## src/rtl/traffic_light_controller.sv

```systemverilog
// Two-road intersection controller: Moore FSM with green-while-traffic and fixed-length yellow.
// Light outputs are registered from the next-state decode, so they track the state register exactly.
module traffic_light_controller #(
  parameter int unsigned YELLOW_CYCLES    = 5,
  parameter int unsigned MIN_GREEN_CYCLES = 1
) (
  input  logic       clk,
  input  logic       reset,
  input  logic       traffic_A,
  input  logic       traffic_B,
  output logic [1:0] LA,
  output logic [1:0] LB
);

  localparam int unsigned CNT_MAX = (YELLOW_CYCLES > MIN_GREEN_CYCLES) ? YELLOW_CYCLES
                                                                       : MIN_GREEN_CYCLES;
  localparam int unsigned CNT_W   = (CNT_MAX > 1) ? $clog2(CNT_MAX + 1) : 1;

  localparam logic [1:0] GREEN  = 2'b00;
  localparam logic [1:0] YELLOW = 2'b01;
  localparam logic [1:0] RED    = 2'b10;

  typedef enum logic [1:0] {
    S0_A_GREEN  = 2'd0,
    S1_A_YELLOW = 2'd1,
    S2_B_GREEN  = 2'd2,
    S3_B_YELLOW = 2'd3
  } state_e;

  state_e             state_q, state_d;
  logic [CNT_W-1:0]   cnt_q, cnt_d;
  logic [1:0]         la_q, la_d;
  logic [1:0]         lb_q, lb_d;

  // State, cycle counter and light registers
  always_ff @(posedge clk) begin
    state_q <= state_d;
    cnt_q   <= cnt_d;
    la_q    <= la_d;
    lb_q    <= lb_d;
  end

  // Next-state, counter and light decode
  always_comb begin
    state_d = state_q;
    cnt_d   = cnt_q;
    la_d    = RED;
    lb_d    = RED;

    if (reset) begin
      state_d = S0_A_GREEN;
    end else begin
      case (state_q)
        S0_A_GREEN:
          if (!traffic_A && (cnt_q >= CNT_W'(MIN_GREEN_CYCLES - 1))) state_d = S1_A_YELLOW;
        S1_A_YELLOW:
          if (cnt_q == CNT_W'(YELLOW_CYCLES - 1)) state_d = S2_B_GREEN;
        S2_B_GREEN:
          if (!traffic_B && (cnt_q >= CNT_W'(MIN_GREEN_CYCLES - 1))) state_d = S3_B_YELLOW;
        S3_B_YELLOW:
          if (cnt_q == CNT_W'(YELLOW_CYCLES - 1)) state_d = S0_A_GREEN;
        default:
          state_d = S0_A_GREEN;
      endcase
    end

    if (reset || (state_d != state_q)) begin
      cnt_d = '0;
    end else if (cnt_q != CNT_W'(CNT_MAX)) begin
      cnt_d = cnt_q + CNT_W'(1);
    end

    // Lights follow the state the register is about to hold
    case (state_d)
      S0_A_GREEN:  la_d = GREEN;
      S1_A_YELLOW: la_d = YELLOW;
      S2_B_GREEN:  lb_d = GREEN;
      S3_B_YELLOW: lb_d = YELLOW;
      default: begin
        la_d = RED;
        lb_d = RED;
      end
    endcase
  end

  assign LA = la_q;
  assign LB = lb_q;

endmodule

```

## config.mk

```make
export PLATFORM = asap7
export DESIGN_NAME = traffic_light_controller
export DESIGN_NICKNAME = d
export VERILOG_FILES = /design/src/rtl/traffic_light_controller.sv
export SDC_FILE = /design/constraint.sdc
export NUM_CORES = 1
export LEC_CHECK = 0
export BUFFER_PORTS_ARGS = -buffer_cell BUFx2_ASAP7_75t_R
export CORE_AREA = 1 1 5.1 5.3
export CORNER = WC
export CTS_CLUSTER_DIAMETER = 15
export DETAILED_ROUTE_END_ITERATION = 8
export DIE_AREA = 0 0 6.1 6.3
export GPL_TIMING_DRIVEN = 0
export HOLD_SLACK_MARGIN = 5.0
export SLEW_MARGIN = 30
export SYNTH_ARGS = -nofsm -noshare
export SYNTH_HDL_FRONTEND = slang
export SYNTH_SLANG_ARGS = --single-unit
```

## constraint.sdc

```tcl
# times in ps, capacitances in fF
create_clock -name clk -period 295 [get_ports clk]
set_clock_uncertainty 5 [all_clocks]
set_input_delay 14.75 -clock clk [delete_from_list [all_inputs] [get_ports clk]]
set_output_delay 14.75 -clock clk [all_outputs]
set_load 1 [all_outputs]
```

## Word level (Yosys, flattened, before mapping)

Index checks and enable logic that the tools add are counted.

| cells by class | value |
|---|---|
| equal/unequal tests | 9 |
| $mul | 0 |
| $lt $le $gt $ge | 0 |
| add/subtract/negate cells | 1 |
| multiplexer cells | 8 |
| divide/modulo/power cells | 0 |
| reduce and logical (&&, ||, !) cells | 3 |
| shift-type cells | 0 |
| bitwise logic cells | 0 |

Operator list:

| cell | number |
|---|---|
| 2-bit two-way mux | 5 |
| 2-bit == test (second input constant) | 4 |
| 2-bit one-hot mux with 2 select lines | 2 |
| 2-bit one-hot mux with 4 select lines | 1 |
| 2-bit by 1-bit == test with 1-bit output (second input constant) | 2 |
| 2-bit zero test | 2 |
| 3-bit by 1-bit adder with 3-bit output (second input constant) | 1 |
| 3-bit == test (second input constant) | 1 |
| 3-bit inequality test (second input constant) | 1 |
| 2-bit inequality test | 1 |
| 1-bit logical OR | 1 |

| storage, ports and cells | value |
|---|---|
| bits in latches | 0 |
| output and inout port bits | 4 |
| input port bits | 4 |
| ROM bits | 0 |
| register bits | 9 |
| memories | 0 |
| RAM bits | 0 |

## Logic depth before layout (Yosys ltp)

Gate-level depths: netlist (run 1).

| logic depth | value |
|---|---|
| word-level depth | 6 |
| gate-level depth with buffers | 4 |
| gate-level depth less buffers | 3 |

## Worst setup path before layout (run 1)

No wires, ideal clock.

| timing | value |
|---|---|
| path kind | reg2reg |
| start | reg cnt_q[0] |
| end | reg la_q[0] (netlist: LA[0]) |
| path buffers | 1 |
| stages on the path, launching flop included | 5 |
| slack | 12.1 ps |
| arrival time | 251.0 ps |
| data required time | 263.1 ps |
| cells stage by stage | DFFHQNx1 -> NAND2x2 -> OA31x2 -> OA211x2 -> BUFx6f |

| on the way | value |
|---|---|
| word-level cells in the longest chain between the ends | 6 |
| elaborated cells on any way between the ends | 8 |

Ends and longest elaborated chain:

| item | RTL line | text |
|---|---|---|
| start, declared | 31 | `logic [CNT_W-1:0] cnt_q, cnt_d;` |
| start signal, assigned | 38 | `cnt_q <= cnt_d;` |
| 3-bit == test (*) | 57, 61 |  |
| 2-bit two-way mux (on tied branches) | 61, 57 |  |
| 2-bit one-hot mux with 4 select lines (*) | 53 | `case (state_q)` |
| 2-bit two-way mux (*) | 50 | `if (reset) begin` |
| 2-bit by 1-bit == test with 1-bit output or 2-bit zero test (tied branches) | 74 | `case (state_d)` |
| 2-bit one-hot mux with 2 select lines (*) | 74 |  |
| end signal, assigned | 39 | `la_q <= la_d;` |
| end, declared | 32 | `logic [1:0] la_q, la_d;` |

Every way passes the cells marked *; elsewhere a longest branch is shown, timed or not.
A chain may end at the register's enable or synchronous reset.

## Worst setup path after layout (run 1)

| timing | value |
|---|---|
| start | reg cnt_q[0] |
| end | reg lb_q[0] (netlist: LB[0]) |

| on the way | value |
|---|---|
| word-level cells in the longest chain between the ends | 6 |
| elaborated cells on any way between the ends | 8 |

Ends and longest elaborated chain:

| item | RTL line | text |
|---|---|---|
| 3-bit == test (*) | 57, 61 |  |
| 2-bit two-way mux (on tied branches) | 61, 57 |  |
| 2-bit one-hot mux with 4 select lines (*) | 53 |  |
| 2-bit two-way mux (*) | 50 |  |
| 2-bit == test | 74 |  |
| 2-bit one-hot mux with 2 select lines (*) | 74 |  |
| end signal, assigned | 40 | `lb_q <= lb_d;` |
| end, declared | 33 | `logic [1:0] lb_q, lb_d;` |

Marked as above.

==> flow_summary_export.csv, run 1 <==
group,metric,value,unit
critical_path,cp_data_arrival_time,323,ps
detailed_routing,wl_m3,39,um
timing,setup_viol,0,
finish,drive_above_1_share,0.5424,
synth,synth_top_cell_by_area,"DFFHQNx1",
critical_path,cp_slowest_cell,"DFFHQNx1",
synth,synth.distinct_cells,19,
die,fp-row-count,15,
global_route,grt_pass1_wl,127,um
critical_path,cp.required,329,ps
detailed_routing,drc,0,
timing,slew_viol_final,0,
die,core_area,16.40,um2
critical_path,critPathCaptureType,"register",
placement,place_ws,0.2958,ps
timing,maxSlewHeadroom,0.7533,
critical_path,critical_path.max_stage_delay,105,ps
critical_path,r2r_start,"cnt_q[0]",
power,power,0.05296,mW
finish,register_area,2.333,um2
clocking,clock-sinks,8,
placement,port_buffers,7,
timing,worst_slew_pin_slew,78.95,ps
synth,synth-simple-area-share,0.1906,
placement,gp_congestion,0.4575,
worst_hold_path,hold_start,"reset",
finish,final_nets,65,
power,vdd_drop_max,1.794,mV
die,fp.dieArea,38.43,um2
critical_path,reg2regPathDepth,4,
timing,period_needed,288.9,ps
synth,synthTopCellsByCount,"10 x INVx1, 8 x DFFHQNx1, 3 x BUFx6f, 3 x OA211x2",
synth,synth_compound_area_frac,0.2401,
synth,yosysSeqAreaShare,0.3960,
clocking,clk_pin_slew,23,ps
placement,dp_hpwl,59.70,um
placement,placed_cell_area,7.275,um2
synth,yosys_warnings,1,
critical_path,crit_chain,"NAND2x2 > OA31x2 > OA211x2 > BUFx6f",
synth,synth_seq_cells,8,
die,initial_core_util,0.3591,
detailed_routing,drtPass1Iterations,2,
detailed_routing,via_count,390,
timing,finalCritPeriodShare,0.9794,
finish,fin_area,7.946,um2
outcome,status,"completed",
flow_run,drv_cap,0,
worst_hold_path,hold_path.class,"in2reg",
detailed_routing,drt_iter0_drc,3,
clocking,numCtsBuffers,3,
finish,n_antenna_cell,0,
synth,async_reset_ff_frac,0,
synth,synth_top_area_share,0.3960,
clocking,cts-root-buf,"BUFx2",
critical_path,worst-setup-path-type,"reg2reg",
die,io-pin-count,8,
timing,fin_setup_tns,0,ps
synth,synth_comb_area_leader,"compound AO/OA/AOI/OAI gates",
synth,avgSynthCellArea,0.1370,um2
detailed_routing,viasPerCell,4.382,
detailed_routing,wl_m4,11,um
critical_path,crit_fanout,5,
synth,yosys-top-cells-area,"DFFHQNx1 40%, BUFx6f 7.4%, INVx1 7.4%, OA31x2 7.4%, OA211x2 5.9%",
timing,setup_ws,6.086,ps
detailed_routing,drtAntennaViolNets,0,
finish,syn2layout_area_growth,34.91,%
detailed_routing,wl_per_cell,0.9551,um
detailed_routing,wl_m2,30,um
synth,syn_nets,47,
critical_path,crit_path_start_kind,"register",
synth,netlist_instances,43,
worst_hold_path,hold_depth,4,
timing,finalHoldViolCount,0,
synth,synthXorXnorAreaFrac,0,
global_route,track_usage,0.02829,
power,power_density,6664,nW/um2
timing,whs,17.97,ps
global_route,grt_max_degree,7,
power,power_leakage,99.08,nW
synth,synth_fa_ha_area_frac,0,
timing,max_freq,3461,MHz
synth,synth.cell_area,5.890,um2
die,die-width,6.100,um
clocking,htreeDepth,1,
finish,multi_input_area,2.537,um2
clocking,cts_max_path_buffers,2,
detailed_routing,wl,85,um
global_route,grt-ovfl-total,0,
finish,fill_cells,95,
synth,synth_top_flop_cell,"DFFHQNx1",
clocking,clock_latency,55,ps
clocking,cts_tree,"built",
critical_path,crit_start,"cnt_q[0]",
die,die_h,6.300,um
global_route,grt_pass1_vias,330,
synth,yosysMostFrequentCell,"INVx1",
## metrics by stage
step,utilization,cells
after floorplan,-,43
after global placement,0.4436,80
after detailed placement,0.4436,80
after CTS,0.4702,86
after global routing,0.4844,89
final,0.4844,89
## cell type report
type,instances,area share
well taps,30,0.1101
clock buffers,3,0.02752
multi-input cells,20,0.3193
repair buffers,13,0.1211
plain buffers,4,0.06422
inverters,11,0.06422
flip-flops and latches,8,0.2936
## per-layer routing
metal	track usage	up-vias	part of all wire
M1	-	172	-
M2	0.05133	195	0.35
M3	0.04638	17	0.46
M4	0.03096	6	0.13
M5	0.01415	0	0.035
M6	0	0	0
M7	0	-	0
## what timing repair did
action,4_1_cts,5_1_grt
setup endpoints to repair,0,2
gates resized for setup,0,0
setup buffers,0,3
endpoints found under the hold margin,3,0
hold buffers,3,0
## layout by cell type, fill, tap and decap left out
cell | synthesis | routed
AND2x2 | 1 | 1
BUFx3 | 0 | 1
AND2x4 | 1 | 1
AND4x2 | 1 | 1
AOI21x1 | 1 | 1
OA31x2 | 2 | 2
OA21x2 | 1 | 1
INVx1 | 10 | 10
NOR3x1 | 1 | 1
BUFx2 | 1 | 16
AND5x1 | 1 | 1
NAND2x2 | 1 | 1
AND3x1 | 2 | 2
BUFx6f | 3 | 3
OA211x2 | 3 | 3
AO211x2 | 1 | 1
DFFHQNx1 | 8 | 8
AO21x1 | 2 | 2
INVx3 | 1 | 1
OR3x1 | 2 | 2
## logic make-up (layout without fill, tap and decap cells)
| family | Yosys count | in the layout |
|---|---|---|
| buffers and inverters | 15 | 31 |
| AOI/OAI and AO/OA | 10 | 10 |
| and+or+nand+nor | 10 | 10 |
| DFF | 8 | 8 |
## critical path: cells and delay by family, from the launching register on
kind,cells,cell delay [ps]
AND/OR/NAND/NOR,1,38
buffers and inverters,1,23
AO/OA/AOI/OAI,2,101
flip-flops,1,105
## path summary, 6_finish.rpt
kind	endpoint	slack (ps)
worst min register to register	cnt_q[0]	132
worst max register to register	LB[0]	6
worst max-delay path	LB[0]	6
worst min-delay path	state_q[1]	18
## flip-flops by register name (all words and copies together), names as in the netlist
| register | count |
|---|---|
| LA | 1 |
| LB | 2 |
| cnt_q | 3 |
| state_q | 2 |
## power breakdown
part / leakage (nW) / switching [mW] / internal (mW)
logic: 73.9 / 0.00351 / 0.00538
clock network: 2.83 / 0.00812 / 0.00807
registers: 22.4 / 0.00123 / 0.0265
total: 99.1 / 0.0129 / 0.0400
No activity file was read; power rests on OpenSTA's default activity.
==> run 2, diff against run 1 <==
--- a/config.mk
+++ b/config.mk
@@ -13,6 +13,7 @@
 export DIE_AREA = 0 0 6.1 6.3
 export GPL_TIMING_DRIVEN = 0
 export HOLD_SLACK_MARGIN = 5.0
+export REMOVE_ABC_BUFFERS = 1
 export SLEW_MARGIN = 30
 export SYNTH_ARGS = -nofsm -noshare
 export SYNTH_HDL_FRONTEND = slang
==> flow_summary_export.csv, run 2 (synthesis results as in run 1) <==
group,metric,value,unit
timing,fin_setup_tns,0,ps
critical_path,cp_slowest_cell,"DFFHQNx1",
finish,fin_util,0.4347,
global_route,use_m2,0.06070,
worst_hold_path,hold_end,"state_q[0]",
critical_path,r2r_slack,16,ps
critical_path,crit_fanout,6,
clocking,cts_tree,"built",
finish,largest_register_ffs,3,
critical_path,crit_path_start_kind,"register",
critical_path,reg2regPathDepth,3,
power,vdd_drop_max,1.422,mV
clocking,postCtsSetupRepairBufs,0,
clocking,post_cts_resize_count,0,
clocking,cts_max_path_buffers,2,
clocking,hold_buffers,2,
global_route,grt_pass1_vias,366,
timing,max_freq,3581,MHz
clocking,cts-root-buf,"BUFx2",
finish,largest_register,"cnt_q",
worst_hold_path,hold_start,"traffic_B",
global_route,use_m3,0.04963,
power,power_density,7120,nW/um2
critical_path,r2r_start,"cnt_q[1]",
global_route,busiest_layer,"M2",
global_route,grt_pass1_wl,142,um
finish,n_antenna_cell,0,
global_route,grt_max_degree,7,
clocking,htreeDepth,1,
detailed_routing,drt_iter0_drc,0,
finish,final_nets,57,
critical_path,crit_start,"cnt_q[1]",
critical_path,critPathCaptureType,"register",
finish,layout_common_cells,"12 x BUFx2, 10 x INVx1, 8 x DFFHQNx1",
timing,finalCritPeriodShare,0.9466,
global_route,track_usage,0.03042,
placement,gp_congestion,0.4580,
critical_path,r2r_end,"cnt_q[2]",
timing,maxSlewHeadroom,0.7094,
timing,rsz0062_at_grt,"no",
global_route,m4_usage,0.03326,
finish,final_cells,81,
finish,layout_commonest_cell,"BUFx2",
timing,slew_viol_final,0,
critical_path,cp.required,325,ps
die,core_area,16.40,um2
clocking,clock_latency,54,ps
critical_path,worst-path-buf-inv,0,
critical_path,cp_data_arrival_time,309,ps
die,die-width,6.100,um
detailed_routing,drtAntennaViolNets,0,
die,io-pin-count,8,
timing,period_needed,279.2,ps
detailed_routing,drtPass1Iterations,1,
power,power,0.05077,mW
placement,port_buffers,7,
detailed_routing,via_count,344,
global_route,grt-ovfl-total,0,
critical_path,critical_path.max_stage_delay,112,ps
placement,placedCellCount,76,
clocking,numCtsBuffers,3,
finish,drive_above_1_share,0.4706,
placement,dp_hpwl,60.40,um
clocking,clock-sinks,8,
die,fp-row-count,15,
detailed_routing,drc,0,
clocking,clk_pin_slew,23,ps
flow_run,drv_cap,0,
detailed_routing,wl,81,um
critical_path,critical_path.top_delay_family,"flip-flops",
critical_path,worst-setup-path-type,"reg2reg",
die,die_h,6.300,um
finish,syn2layout_area_growth,21.05,%
worst_hold_path,hold_depth,3,
detailed_routing,viasPerCell,4.247,
critical_path,crit_chain,"NAND2x2 > OA31x2 > AND4x2",
die,initial_core_util,0.3591,
timing,setup_viol,0,
worst_hold_path,hold_path.class,"in2reg",
detailed_routing,wl_per_cell,1.000,um
outcome,status,"completed",
timing,worst_slew_pin_slew,93.00,ps
die,fp.dieArea,38.43,um2
power,power_leakage,75.98,nW
timing,finalHoldViolCount,0,
-- run 2: changes by cell type in the layout (fill, tap and decap cells not counted) --
| cell | delta |
|---|---|
| BUFx3 | -1 |
| BUFx6f | -3 |
| BUFx2 | -4 |
-- run 2: tightest hold or removal path, stage by stage --
cell     delay [ps]
BUFx2            25
AOI21x1          13
OA21x2           34
-- run 2: stage by stage --
step           worst slack, ps  instance area [um2]  hold slack (ps)
5_1_grt                  8.837                7.130            6.378
4_1_cts                  14.86                7.130            6.370
3_3_place_gp             14.21                6.765            35.12
2_1_floorplan            26.83                5.380            4.594
6_report                 15.76                7.130            7.488
3_5_place_dp             12.82                6.765            34.64
-- run 2: routing by layer --
layer	vias to the layer above	wire, um
M7	-	0
M6	0	0
M5	0	3
M4	5	10
M3	16	35
M2	167	32
M1	156	-
-- run 2: area by class of cell --
type                       instances  area (um2)
timing repair buffer               9      0.6561
sequential                         8       2.333
tap                               30      0.8748
multi-input combinational         20       2.537
inverter                          11      0.5103
fill                              93       9.273
clock buffer                       3      0.2187
-- run 2: worst max-delay path by stage --
stage	endpoint	slack [ps]	cells past startpoint
2_1_floorplan	cnt_q[2]	27	3
3_3_place_gp	cnt_q[2]	14	3
3_5_place_dp	cnt_q[2]	13	3
4_1_cts	cnt_q[2]	15	3
5_1_grt	cnt_q[2]	9	3
6_report	cnt_q[2]	16	3
-- run 2: report_power, final --
part           leakage, nW  internal, mW  switching, mW
clock                 2.83       0.00807        0.00809
sequential            22.4        0.0265        0.00137
combinational         50.8       0.00371        0.00291
